### src/rtl/posit_stream_pkg.sv
// Shared types and constants for posit stream <-> memory converters.
package posit_stream_pkg;

  typedef enum logic {FILL = 1'b0, HOLD = 1'b1} state_e;

  // Bits needed to hold a word count of 0..depth
  function automatic int count_width(input int depth);
    return $clog2(depth + 1);
  endfunction

  // Posit zero is the all-zeros pattern; used to pad short frames
  localparam logic POSIT_ZERO_BIT = 1'b0;

endpackage

### src/rtl/stream_to_memory.sv
// Serial posit stream to parallel frame deserializer: fills a register bank,
// then presents it as one frame until the consumer takes it.
module stream_to_memory
  import posit_stream_pkg::*;
#(
  parameter int DATA_WIDTH   = 16,
  parameter int MEMORY_DEPTH = 20,
  localparam int CNT_W = count_width(MEMORY_DEPTH),
  localparam int PTR_W = $clog2(MEMORY_DEPTH)
) (
  input  logic                               clk,
  input  logic                               rst_n,
  output logic                               rtr_o,
  input  logic                               rts_i,
  input  logic                               eow_i,
  input  logic [DATA_WIDTH-1:0]              data_i,
  input  logic                               rtr_i,
  output logic                               rts_o,
  output logic                               eow_o,
  output logic [CNT_W-1:0]                   count_o,
  output logic [DATA_WIDTH*MEMORY_DEPTH-1:0] data_o
);

  state_e                                    state, state_nxt;
  logic [PTR_W-1:0]                          ptr;
  logic [CNT_W-1:0]                          count;
  logic                                      eow_flag;
  logic [MEMORY_DEPTH-1:0][DATA_WIDTH-1:0]   mem;
  logic                                      accept, last;

  assign accept = rts_i && (state == FILL);
  assign last   = eow_i || (ptr == PTR_W'(MEMORY_DEPTH - 1));

  always_comb begin
    state_nxt = state;
    case (state)
      FILL: if (accept && last) state_nxt = HOLD;
      HOLD: if (rtr_i)          state_nxt = FILL;
      default:                  state_nxt = FILL;
    endcase
  end

  always_ff @(posedge clk or negedge rst_n) begin
    if (!rst_n) begin
      state    <= FILL;
      ptr      <= '0;
      count    <= '0;
      eow_flag <= 1'b0;
      mem      <= '0;
    end else begin
      state <= state_nxt;
      if (accept) begin
        mem[ptr] <= data_i;
        if (last) begin
          count    <= CNT_W'(ptr) + CNT_W'(1);
          eow_flag <= eow_i;
          ptr      <= '0;
        end else begin
          ptr <= ptr + PTR_W'(1);
        end
      end
      // Clearing on frame release gives zero padding for the next short frame
      if (state == HOLD && rtr_i) begin
        mem      <= {(MEMORY_DEPTH*DATA_WIDTH){POSIT_ZERO_BIT}};
        count    <= '0;
        eow_flag <= 1'b0;
      end
    end
  end

  assign rtr_o   = (state == FILL);
  assign rts_o   = (state == HOLD);
  assign eow_o   = eow_flag;
  assign count_o = count;
  assign data_o  = mem;

endmodule

### config.mk
export PLATFORM = asap7
export DESIGN_NAME = stream_to_memory
export DESIGN_NICKNAME = d
export VERILOG_FILES = /design/src/rtl/posit_stream_pkg.sv /design/src/rtl/stream_to_memory.sv
export SDC_FILE = /design/constraint.sdc
export NUM_CORES = 1
export LEC_CHECK = 0
export ABC_CLOCK_PERIOD_IN_PS = 325
export BUFFER_PORTS_ARGS = -buffer_cell BUFx2_ASAP7_75t_R
export CAP_MARGIN = 30
export CORE_ASPECT_RATIO = 1.2
export CORE_MARGIN = 1
export CORE_UTILIZATION = 40
export CORNER = TC
export DETAILED_ROUTE_END_ITERATION = 8
export GPL_ROUTABILITY_DRIVEN = 0
export MAX_ROUTING_LAYER = M5
export SYNTH_ARGS = -nofsm -noshare
export SYNTH_HDL_FRONTEND = slang
export SYNTH_SLANG_ARGS = --single-unit
### constraint.sdc
# times in ps, capacitances in fF
create_clock -name clk -period 325 [get_ports clk]
set_input_delay 32.5 -clock clk [delete_from_list [all_inputs] [get_ports clk]]
set_output_delay 32.5 -clock clk [all_outputs]
set_load 1 [all_outputs]
==> metrics.md, run 1 <==
| Metric | Value |
|---|---|
| Status | `finished clean` |
| Final Hold Fails | `0` |
| CTS tree | `built` |
| Crit path max-delay cell type | `DFFASRHQNx1` |
| Commonest cells after routing, fill and taps aside | `BUFx2 (360), INVx1 (332), DFFASRHQNx1 (332), TIEHIx1 (332), NAND2x1 (168)` |
| Critical Path Source Type | `flip-flop` |
| GR Util All Layers | `14.8%` |
| CTS Sinks | `332` |
| Crit path DAT | `394 ps` |
| Setup ws final | `around 7.3 ps` |
| Worst path top cell family by delay | `simple AND/OR/NAND/NOR gates` |
| Top post-synthesis cells by area | `DFFASRHQNx1 (55%), OA211x2 (8.2%), NAND2x1 (6.5%)` |
| Synth unique cells | `32` |
| PortBufs | `between 300 and 400` |
| Core Region | `563 sq um` |
| CP peak stage delay | `79 ps` |
| Share of cells above drive strength 1 | `29.4%` |
| Top cell type's share of synthesized area | `55.3%` |
| Die height | `28.1 microns` |
| Fillers | `2956` |
| Peak Freq | `3150 MHz` |
| Unrepaired setup endpoints after global routing | `false` |
| Clk buf depth | `3` |
| Critical setup path kind | `reg -> reg` |
| Pin count of the biggest net entering global routing | `62` |
| Synth warn | `1` |
| Min-delay worst type | `in -> reg` |
| M2 WL | `2.39 mm` |
| Worst Max-Slew Pin Slew | `181 ps` |
| Initial DRC Count | `approximately 500` |
| Post-place setup slack | `20.0 ps` |
| Mapped cell area | `roughly 230 sq um` |
| Minimum hold slack | `~5.4 ps` |
| Routed Antenna Nets | `0` |
| Worst R2R Setup Slack | `7 ps` |
| # nets final | `2207` |
| Vias | `17300` |
| FP Rows | `96` |
| Cell count after synthesis | `1541` |
| Post-CTS Setup Bufs | `0` |
| CTS buffer count | `19` |
| Setup Skew | `8.04 ps` |
| Die Wd | `approximately 24 microns` |
| Crit path buf inv count | `1` |
| Max-slew violations | `0` |
| Post-synthesis register bit count | `332` |
| Synth area leader | `DFFASRHQNx1` |
| Worst path cell trace | `BUFx3 -> AND4x1 -> AND3x1 -> OR3x1 -> OAI21x1` |
| DRT Pass-1 Iters | `4` |
| CP Capture Type | `flip-flop` |
| Setup TNS | `0 ps` |
| CTS clk-pin slew, worst paths | `approximately 19 ps` |
| Layout area overhead | `21.6%` |
| Flip-flop and latch area | `126 sq um` |
| Avg Synthesized Cell Area | `about 0.15 sq um` |
| Final setup violation count | `0` |
| # DRC | `0` |
| DR WL M4 | `around 670 microns` |
| Peak VDD IR | `6.42 mV` |
| CTS root buf | `BUFx8` |
| Starting Density | `40.4%` |
| Required time worst endpoint | `around 400 ps` |
| P per Cell Area | `around 11000 nW/um^2` |
| H-tree depth | `1` |
| Routed wire length | `between 6 and 7 mm` |
| Power Total | `2.96 mW` |
| Ports | `349` |
| LEAKAGE | `215 nW` |
| Dpl hpwl | `roughly 4.4 mm` |
| Most common cell after layout, fill and taps aside | `BUFx2` |
| DIE AREA | `between 600 and 700 sq um` |
| Vias/cell | `7.24` |
| Crit path max fanout | `16` |
| Post-synthesis sequential area ratio | `55.3%` |
| Max-slew headroom | `roughly 43%` |
| Area of the multi-input gates | `between 70 and 80 sq um` |
| Antenna cells | `0` |
| DR WL/cell | `2.73 microns` |
| Final period utilization | `about 98%` |
| Number of global-route vias before repair | `15100` |
| First-pass GRT wire length | `9.46 mm` |
| Min Tclk post-route | `318 ps` |
| Clock latency on the worst-skew pair | `89 ps` |
| Gr ovfl total | `0` |
| WL M3 | `3.25 mm` |
| Max-Cap Viols | `0` |
==> path summary, 6_finish.rpt <==
kind,depth (start not counted),endpoint,startpoint
setup / recovery,5,data_o[206],rts_o
hold / removal,3,data_o[168],data_i[8]
setup reg to reg,5,data_o[206],rts_o
hold reg to reg,2,data_o[140],data_o[140]
max in group asynchronous,4,data_o[278],rst_n
min in group asynchronous,4,data_o[209],rst_n
==> cell usage after synthesis (all sizes together) <==
cell and instances:
OR5 5, OA21 3, TIEHI 1, OAI21 113, AND3 63, AND4 7, AND5 2, AO221 8
INV 333, DFFASRHQN 332, AO21 75, OR2 3, XNOR2 3, NAND3 2, OR3 102, AND2 16
NOR2 3, OA211 160, AO32 2, OR4 13, BUF 124, NAND2 171
==> worst min-delay path: stages <==
cell and delay, ps:
BUFx2 15, BUFx2 29, AO21x1 28
==> power by group <==
| part | switching (mW) | leakage, nW | internal (mW) |
|---|---|---|---|
| clock network | 0.434 | 11.3 | 0.450 |
| logic | 0.513 | 155 | 0.434 |
| registers | 0.101 | 48.1 | 1.03 |
==> through the flow <==
step | util, % | cell area [sq um] | std cells
after global routing | 49.1 | 276 | 2390
final | 49.1 | 276 | 2390
after CTS | 49.1 | 276 | 2389
after global placement | 47.6 | 268 | 2344
after detailed placement | 47.6 | 268 | 2344
after floorplan | - | 242 | 1872
==> final cells by class <==
cell class / count / area share (%)
Clock inverter: 7 / 0.301
Inverter: 333 / 5.27
Clock buffer: 26 / 2.47
Tap cell: 192 / 2.03
Timing Repair Buffer: 417 / 11.8
Sequential cell: 332 / 45.5
Tie cell: 332 / 5.25
Multi-Input combinational cell: 751 / 27.3
==> sequential cells by signal (all words and copies together) (netlist names) <==
register,cells
data_o,320
eow_o,1
count_o,5
rts_o,1
ptr,5
==> layer usage <==
metal  global-route usage, %  vias up  part of all wire [%]
M7                         -        -                     0
M6                         -        0                     0
M5                      2.31        0                   3.1
M4                      2.37      206                    10
M3                      23.5     1400                    50
M2                      27.4     9796                    37
M1                         -     5902                     -
==> repair_timing <==
item,CTS,global route
endpoints found under the setup margin,0,0
endpoints found under the hold margin,83,1
hold buffers,12,1
==> kinds of logic (layout without fill, tap and decap cells) <==
| kind of cell | after synthesis | count (layout) | share of synthesized area (%) |
|---|---|---|---|
| AOI/OAI and AO/OA | 361 | 361 | 17.6 |
| DFF | 332 | 332 | 55.3 |
| other | 1 | 332 | 0.0192 |
| and+or+nand+nor | 387 | 387 | 15.4 |
| xor gates and xnor gates | 3 | 3 | 0.212 |
| buffers and inverters | 457 | 783 | 11.4 |
(Power assumes the default switching activity.)
==> run 2: changes to the inputs <==
- RECOVER_POWER: default -> 100
==> run 2 against run 1 <==
Effect of this change: setup slack lost 0.45 ps; register-to-register slack is essentially flat; cell area down 0.44%; highest routed layer unchanged; clock-buffer cell count unchanged; critical path depth up 1; critical path type unchanged.
==> metrics.md, run 2 (synthesis gave the netlist of run 1 again) <==
| Metric | Value |
|---|---|
| Max-Cap Viols | `0 (unchanged)` |
| Int Power | `1.91 mW (-0.28%)` |
| DR WL/cell | `2.73 microns (about the same)` |
| LEAKAGE | `212 nW (-1.4%)` |
| Max reg flops | `320 (unchanged)` |
| H-tree depth | `1 (unchanged)` |
| Min-delay worst type | `in -> reg` |
| Final Non-Filler Cells | `2390 (unchanged)` |
| PortBufs | `348 (unchanged)` |
| Sw Ratio | `35.4% (about the same)` |
| Crit path max-delay cell type | `DFFASRHQNx1` |
| M2 WL | `2.39 mm (-0.29%)` |
| Max-slew headroom | `10.0% (-33 points)` |
| Post-place setup slack | `20.0 ps (unchanged)` |
| Post-Place Cells | `2344 (unchanged)` |
| Setup Skew | `8.09 ps (+0.0408 ps)` |
| Crit path DAT | `386 ps (-8 ps)` |
| Die height | `28.1 microns (unchanged)` |
| Routed wire length | `6.52 mm (about the same)` |
| Die Wd | `23.8 microns (unchanged)` |
| FP Rows | `96 (unchanged)` |
| # nets final | `2207 (unchanged)` |
| Core Region | `563 sq um (unchanged)` |
| Power Total | `2.96 mW (-0.26%)` |
| Crit path buf inv count | `2 (+1)` |
| DIE AREA | `668 sq um (unchanged)` |
| Max-slew violations | `0 (unchanged)` |
| Gr ovfl total | `0 (unchanged)` |
| Clock share of power | `29.9% (about the same)` |
| Peak Freq | `3140 MHz (-0.14%)` |
| WL M3 | `3.24 mm (-0.31%)` |
| Status | `finished clean` |
| First-pass GRT wire length | `9.46 mm (unchanged)` |
| Clk buf depth | `3 (unchanged)` |
| Most common cell after layout, fill and taps aside | `BUFx2` |
| Commonest cells after routing, fill and taps aside | `BUFx2 (381), INVx1 (332), DFFASRHQNx1 (332), TIEHIx1 (332), NAND2x1 (169)` |
| Crit path max fanout | `32 (+16)` |
| Routed Antenna Nets | `0 (unchanged)` |
| Setup ws final | `6.88 ps (-0.451 ps)` |
| Final period utilization | `97.9% (+0.14 points)` |
| GR Util All Layers | `14.8% (unchanged)` |
| Share of cells above drive strength 1 | `29.3% (-0.14 points)` |
| Critical setup path kind | `reg -> reg` |
| CTS clk-pin slew, worst paths | `17 ps (-2 ps)` |
| Dpl hpwl | `4.45 mm (unchanged)` |
| Vias | `17300 (-0.087%)` |
| Final Hold Fails | `0 (unchanged)` |
| Min Tclk post-route | `318 ps (+0.451 ps)` |
| Unrepaired setup endpoints after global routing | `false` |
| P per Cell Area | `10700 nW/um^2 (+0.18%)` |
| Peak VDD IR | `6.77 mV (+5.3%)` |
| Number of global-route vias before repair | `15100 (unchanged)` |
| Pin count of the biggest net entering global routing | `62 (unchanged)` |
| CP peak stage delay | `83 ps (+4 ps)` |
| Final setup violation count | `0 (unchanged)` |
| CTS root buf | `BUFx8` |
| Combinational group share of total power | `31.8% (about the same)` |
| Seq pwr share | `38.3% (about the same)` |
| Layout area overhead | `21.0%` |
| Critical Path Source Type | `flip-flop` |
| Final core utilization | `48.9% (-0.22 points)` |
| Worst Max-Slew Pin Slew | `288 ps (+107 ps)` |
| Antenna cells | `0 (unchanged)` |
| # DRC | `0 (unchanged)` |
| Worst path cell trace | `BUFx2 -> NAND3x1 -> OR4x1 -> BUFx3 -> NAND2x1 -> OA211x2` |
| Vias/cell | `7.23 (about the same)` |
| CTS buffer count | `19 (unchanged)` |
| Switch Pwr | `1.05 mW (-0.24%)` |
| CP Capture Type | `flip-flop` |
| Starting Density | `40.4% (unchanged)` |
| Required time worst endpoint | `393 ps (-8 ps)` |
| Worst path top cell family by delay | `simple AND/OR/NAND/NOR gates` |
| DRT Pass-1 Iters | `5 (+1)` |
| CTS Sinks | `332 (unchanged)` |
| Ports | `349 (unchanged)` |
| Initial DRC Count | `509 (+1.4%)` |
| Setup TNS | `0 ps (unchanged)` |
| Clock latency on the worst-skew pair | `89 ps (about the same)` |
| DR WL M4 | `682 microns (+1.5%)` |
| CTS tree | `built` |
## run 2: repair_timing
item,in CTS,in global routing
hold buffers,12,1
endpoints found under the hold margin,83,1
setup buffers,0,0
## run 2: layout make-up
type	count	area (sq um)
clock buffers	26	6.84
clock inverters	7	0.831
fillers	2968	287
inverters	333	14.6
multi-input cells	751	75.3
flip-flops and latches	332	126
well taps	192	5.60
tie cells	332	14.5
repair buffers	417	31.7
## run 2: routing by layer
| layer | share of wire, % | up-vias | global-route usage [%] |
|---|---|---|---|
| M1 | - | 5902 | - |
| M2 | 37 | 9764 | 27.4 |
| M4 | 10 | 197 | 2.37 |
| M3 | 50 | 1426 | 23.5 |
| M5 | 3.3 | 0 | 2.31 |
| M7 | 0 | - | - |
| M6 | 0 | 0 | - |
## run 2: path summary, 6_finish.rpt
| check | from | end | slack (ps) | cells after the start |
|---|---|---|---|---|
| worst max-delay path | ptr[2] | data_o[23] | 7 | 6 |
| worst min-delay path | data_i[8] | data_o[168] | 6 | 3 |
| worst max register to register | ptr[2] | data_o[23] | 7 | 6 |
| max in group asynchronous | rst_n | data_o[164] | 178 | 4 |
| worst min register to register | rts_o | rts_o | 67 | 1 |
| min in group asynchronous | rst_n | data_o[194] | 38 | 4 |
## run 2: worst reg2reg max path: stages, from the launching register on
cell and delay (ps):
DFFASRHQNx1 83, BUFx2 42, NAND3x1 19, OR4x1 41, BUFx3 41, NAND2x1 44, OA211x2 30
## run 2: power groups by stage
stage | logic [mW] | registers (mW) | clock network, mW
floorplan | 0.635 | 1.13 | 0
global placement | 0.936 | 1.15 | 0
detailed placement | 0.942 | 1.15 | 0
CTS | 0.950 | 1.13 | 0.890
global route | 0.990 | 1.14 | 0.921
finish | 0.940 | 1.13 | 0.883
## run 2: metrics by stage
stage / area [sq um] / hold slack (ps)
6_report: 275 / 5.64
5_1_grt: 275 / 3.71
4_1_cts: 276 / 1.99
3_5_place_dp: 268 / 51.6
3_3_place_gp: 268 / 51.2
2_1_floorplan: 242 / 11.3
==> run 3: changes to the inputs <==
- ABC_CLOCK_PERIOD_IN_PS: 325 -> default
- CORE_UTILIZATION: 40 -> 30
- clock period: 325 -> 330 ps (I/O delays scaled with it)
==> run 3 against run 2 <==
Effect of this change: the flow now finishes with violations (slew limit); via count is 0.29% higher; hold slack worse by 0.18 ps; clock skew is 1.2 ps lower; clock-buffer cell count stayed put; setup slack worse by 2.4 ps; sequential share of layout area is 0.21 points lower; power is 1.2% lower; non-clock buffer count is 3 higher; die area is 31% higher.
==> metrics.md, run 3 (synthesis gave the netlist of run 1 again) <==
| Metric | Value |
|---|---|
| Critical Path Source Type | `flip-flop` |
| CTS buffer count | `19 (unchanged)` |
| CTS Sinks | `332 (unchanged)` |
| Crit path DAT | `402 ps (+16 ps)` |
| First-pass GRT wire length | `9.87 mm (+4.4%)` |
| Post-CTS Setup Bufs | `0 (unchanged)` |
| Peak VDD IR | `3.55 mV (-48%)` |
| Failing checks | `slew limit` |
| Most common cell after layout, fill and taps aside | `BUFx2` |
| Max-slew violations | `88 (+88)` |
| Unrepaired setup endpoints after global routing | `false` |
| Area of the multi-input gates | `75.5 sq um (+0.17%)` |
| # DRC | `0 (unchanged)` |
| Final setup violation count | `0 (unchanged)` |
| Pin count of the biggest net entering global routing | `88 (+42%)` |
| Max-slew headroom | `-30.9% (-41 points)` |
| Critical setup path kind | `reg -> reg` |
| Initial DRC Count | `584 (+15%)` |
| Final period utilization | `98.7% (+0.77 points)` |
| DIE AREA | `873 sq um (+31%)` |
| Vias/cell | `7.16 (-1.0%)` |
| H-tree depth | `1 (unchanged)` |
| CTS clk-pin slew, worst paths | `18 ps (about the same)` |
| Min Tclk post-route | `326 ps (+7.44 ps)` |
| Max-Cap Viols | `0 (unchanged)` |
| P per Cell Area | `10600 nW/um^2 (-1.6%)` |
| # nets final | `2210 (+0.14%)` |
| Final Non-Filler Cells | `2422 (+1.3%)` |
| Routed Antenna Nets | `0 (unchanged)` |
| Routed wire length | `6.87 mm (+5.4%)` |
| DR WL/cell | `2.84 microns (+4.0%)` |
| Crit path max fanout | `16 (-50%)` |
| Worst R2R Start | `ptr[3]` |
| Commonest cells after routing, fill and taps aside | `BUFx2 (380), INVx1 (332), DFFASRHQNx1 (332), TIEHIx1 (332), NAND2x1 (168)` |
| DRT Pass-1 Iters | `5 (unchanged)` |
| PortBufs | `348 (unchanged)` |
| Min-delay worst type | `in -> reg` |
| Critical Path End | `data_o[206]` |
| Ports | `349 (unchanged)` |
| FP Rows | `111 (+16%)` |
| Clk buf depth | `3 (unchanged)` |
| Die Wd | `27.1 microns (+14%)` |
| Setup Skew | `6.89 ps (-1.19 ps)` |
| Post-Place Cells | `2380 (+1.5%)` |
| Required time worst endpoint | `406 ps (+13 ps)` |
| Die height | `32.2 microns (+14%)` |
| Reg2Reg Depth | `5 (-1)` |
| Number of global-route vias before repair | `15300 (+1.6%)` |
| Flip-flop and latch area | `126 sq um (unchanged)` |
| Layout area overhead | `21.6%` |
| Share of cells above drive strength 1 | `29.4% (+0.16 points)` |
| Final Hold Fails | `0 (unchanged)` |
| Worst Max-Slew Pin Slew | `419 ps (+131 ps)` |
| Hold_sp | `data_i[8]` |
| Crit Reg-Reg Endpoint | `data_o[206]` |
| Antenna cells | `0 (unchanged)` |
| Worst R2R Setup Slack | `4 ps (-2 ps)` |
| Status | `finished, violations left` |
| CTS tree | `built` |
| CP Capture Type | `flip-flop` |
| Core Region | `751 sq um (+33%)` |
| Vias | `17300 (+0.29%)` |
| LEAKAGE | `213 nW (+0.58%)` |
| GR Util All Layers | `12.0% (-2.8 points)` |
| Fillers | `3593 (+21%)` |
| CP startpoint | `ptr[3]` |
| Starting Density | `30.3% (-10 points)` |
| Dpl hpwl | `4.74 mm (+6.7%)` |
| Setup TNS | `0 ps (unchanged)` |
| Clock latency on the worst-skew pair | `88 ps (about the same)` |
| Max reg flops | `320 (unchanged)` |
| CTS root buf | `BUFx8` |
| Peak Freq | `3070 MHz (-2.3%)` |
| Gr ovfl total | `0 (unchanged)` |
## run 3: final cells by class
type / count / area share, %
clock buffer: 26 / 2.50
tie: 332 / 5.25
sequential: 332 / 45.5
clock inverter: 6 / 0.169
inverter: 333 / 5.27
tap: 222 / 2.34
timing repair buffer: 420 / 11.6
multi-input combinational: 751 / 27.3
## run 3: worst min path at each step
stage	end	slack [ps]	cells after the start
global placement	data_o[165]	57	1
detailed placement	data_o[169]	56	1
CTS	data_o[8]	4	2
global route	data_o[280]	2	2
floorplan	count_o[0]	12	0
finish	data_o[280]	5	2
## run 3: report_power, final
| part | internal, mW | total (mW) | switching (mW) |
|---|---|---|---|
| sequential | 1.02 | 1.12 | 0.0980 |
| clock | 0.448 | 0.867 | 0.419 |
| combinational | 0.428 | 0.940 | 0.512 |
## run 3: what timing repair did
item,CTS,global route
endpoints found under the setup margin,0,16
hold endpoints to repair,104,0
hold buffers,10,0
## run 3: stage by stage
step                cell area, sq um  hold WS, ps  setup slack, ps  total power, mW  util [%]
floorplan                        242         11.8             56.3             1.74         -
global placement                 269         57.1             19.6             2.07      35.9
detailed placement               269         55.9             10.3             2.07      35.9
CTS                              277         3.72             3.17             2.94      37.0
global route                     276         2.12            0.906             3.02      36.8
finish                           276         5.47             4.44             2.92      36.8
## run 3: per-layer routing
| metal | routed length (microns) | share of wire [%] | global-route usage, % |
|---|---|---|---|
| M3 | 3500 | 51 | 19.4 |
| M5 | 198 | 2.9 | 1.68 |
| M2 | 2490 | 36 | 21.6 |
| M6 | 0 | 0 | - |
| M7 | 0 | 0 | - |
| M4 | 681 | 9.9 | 1.98 |
## run 3: critical path, cell delays in order (launching register included)
cell and delay (ps):
DFFASRHQNx1 93, BUFx2 46, NOR2x1 28, AND2x2 32, NAND2x1 80, OAI21x1 26
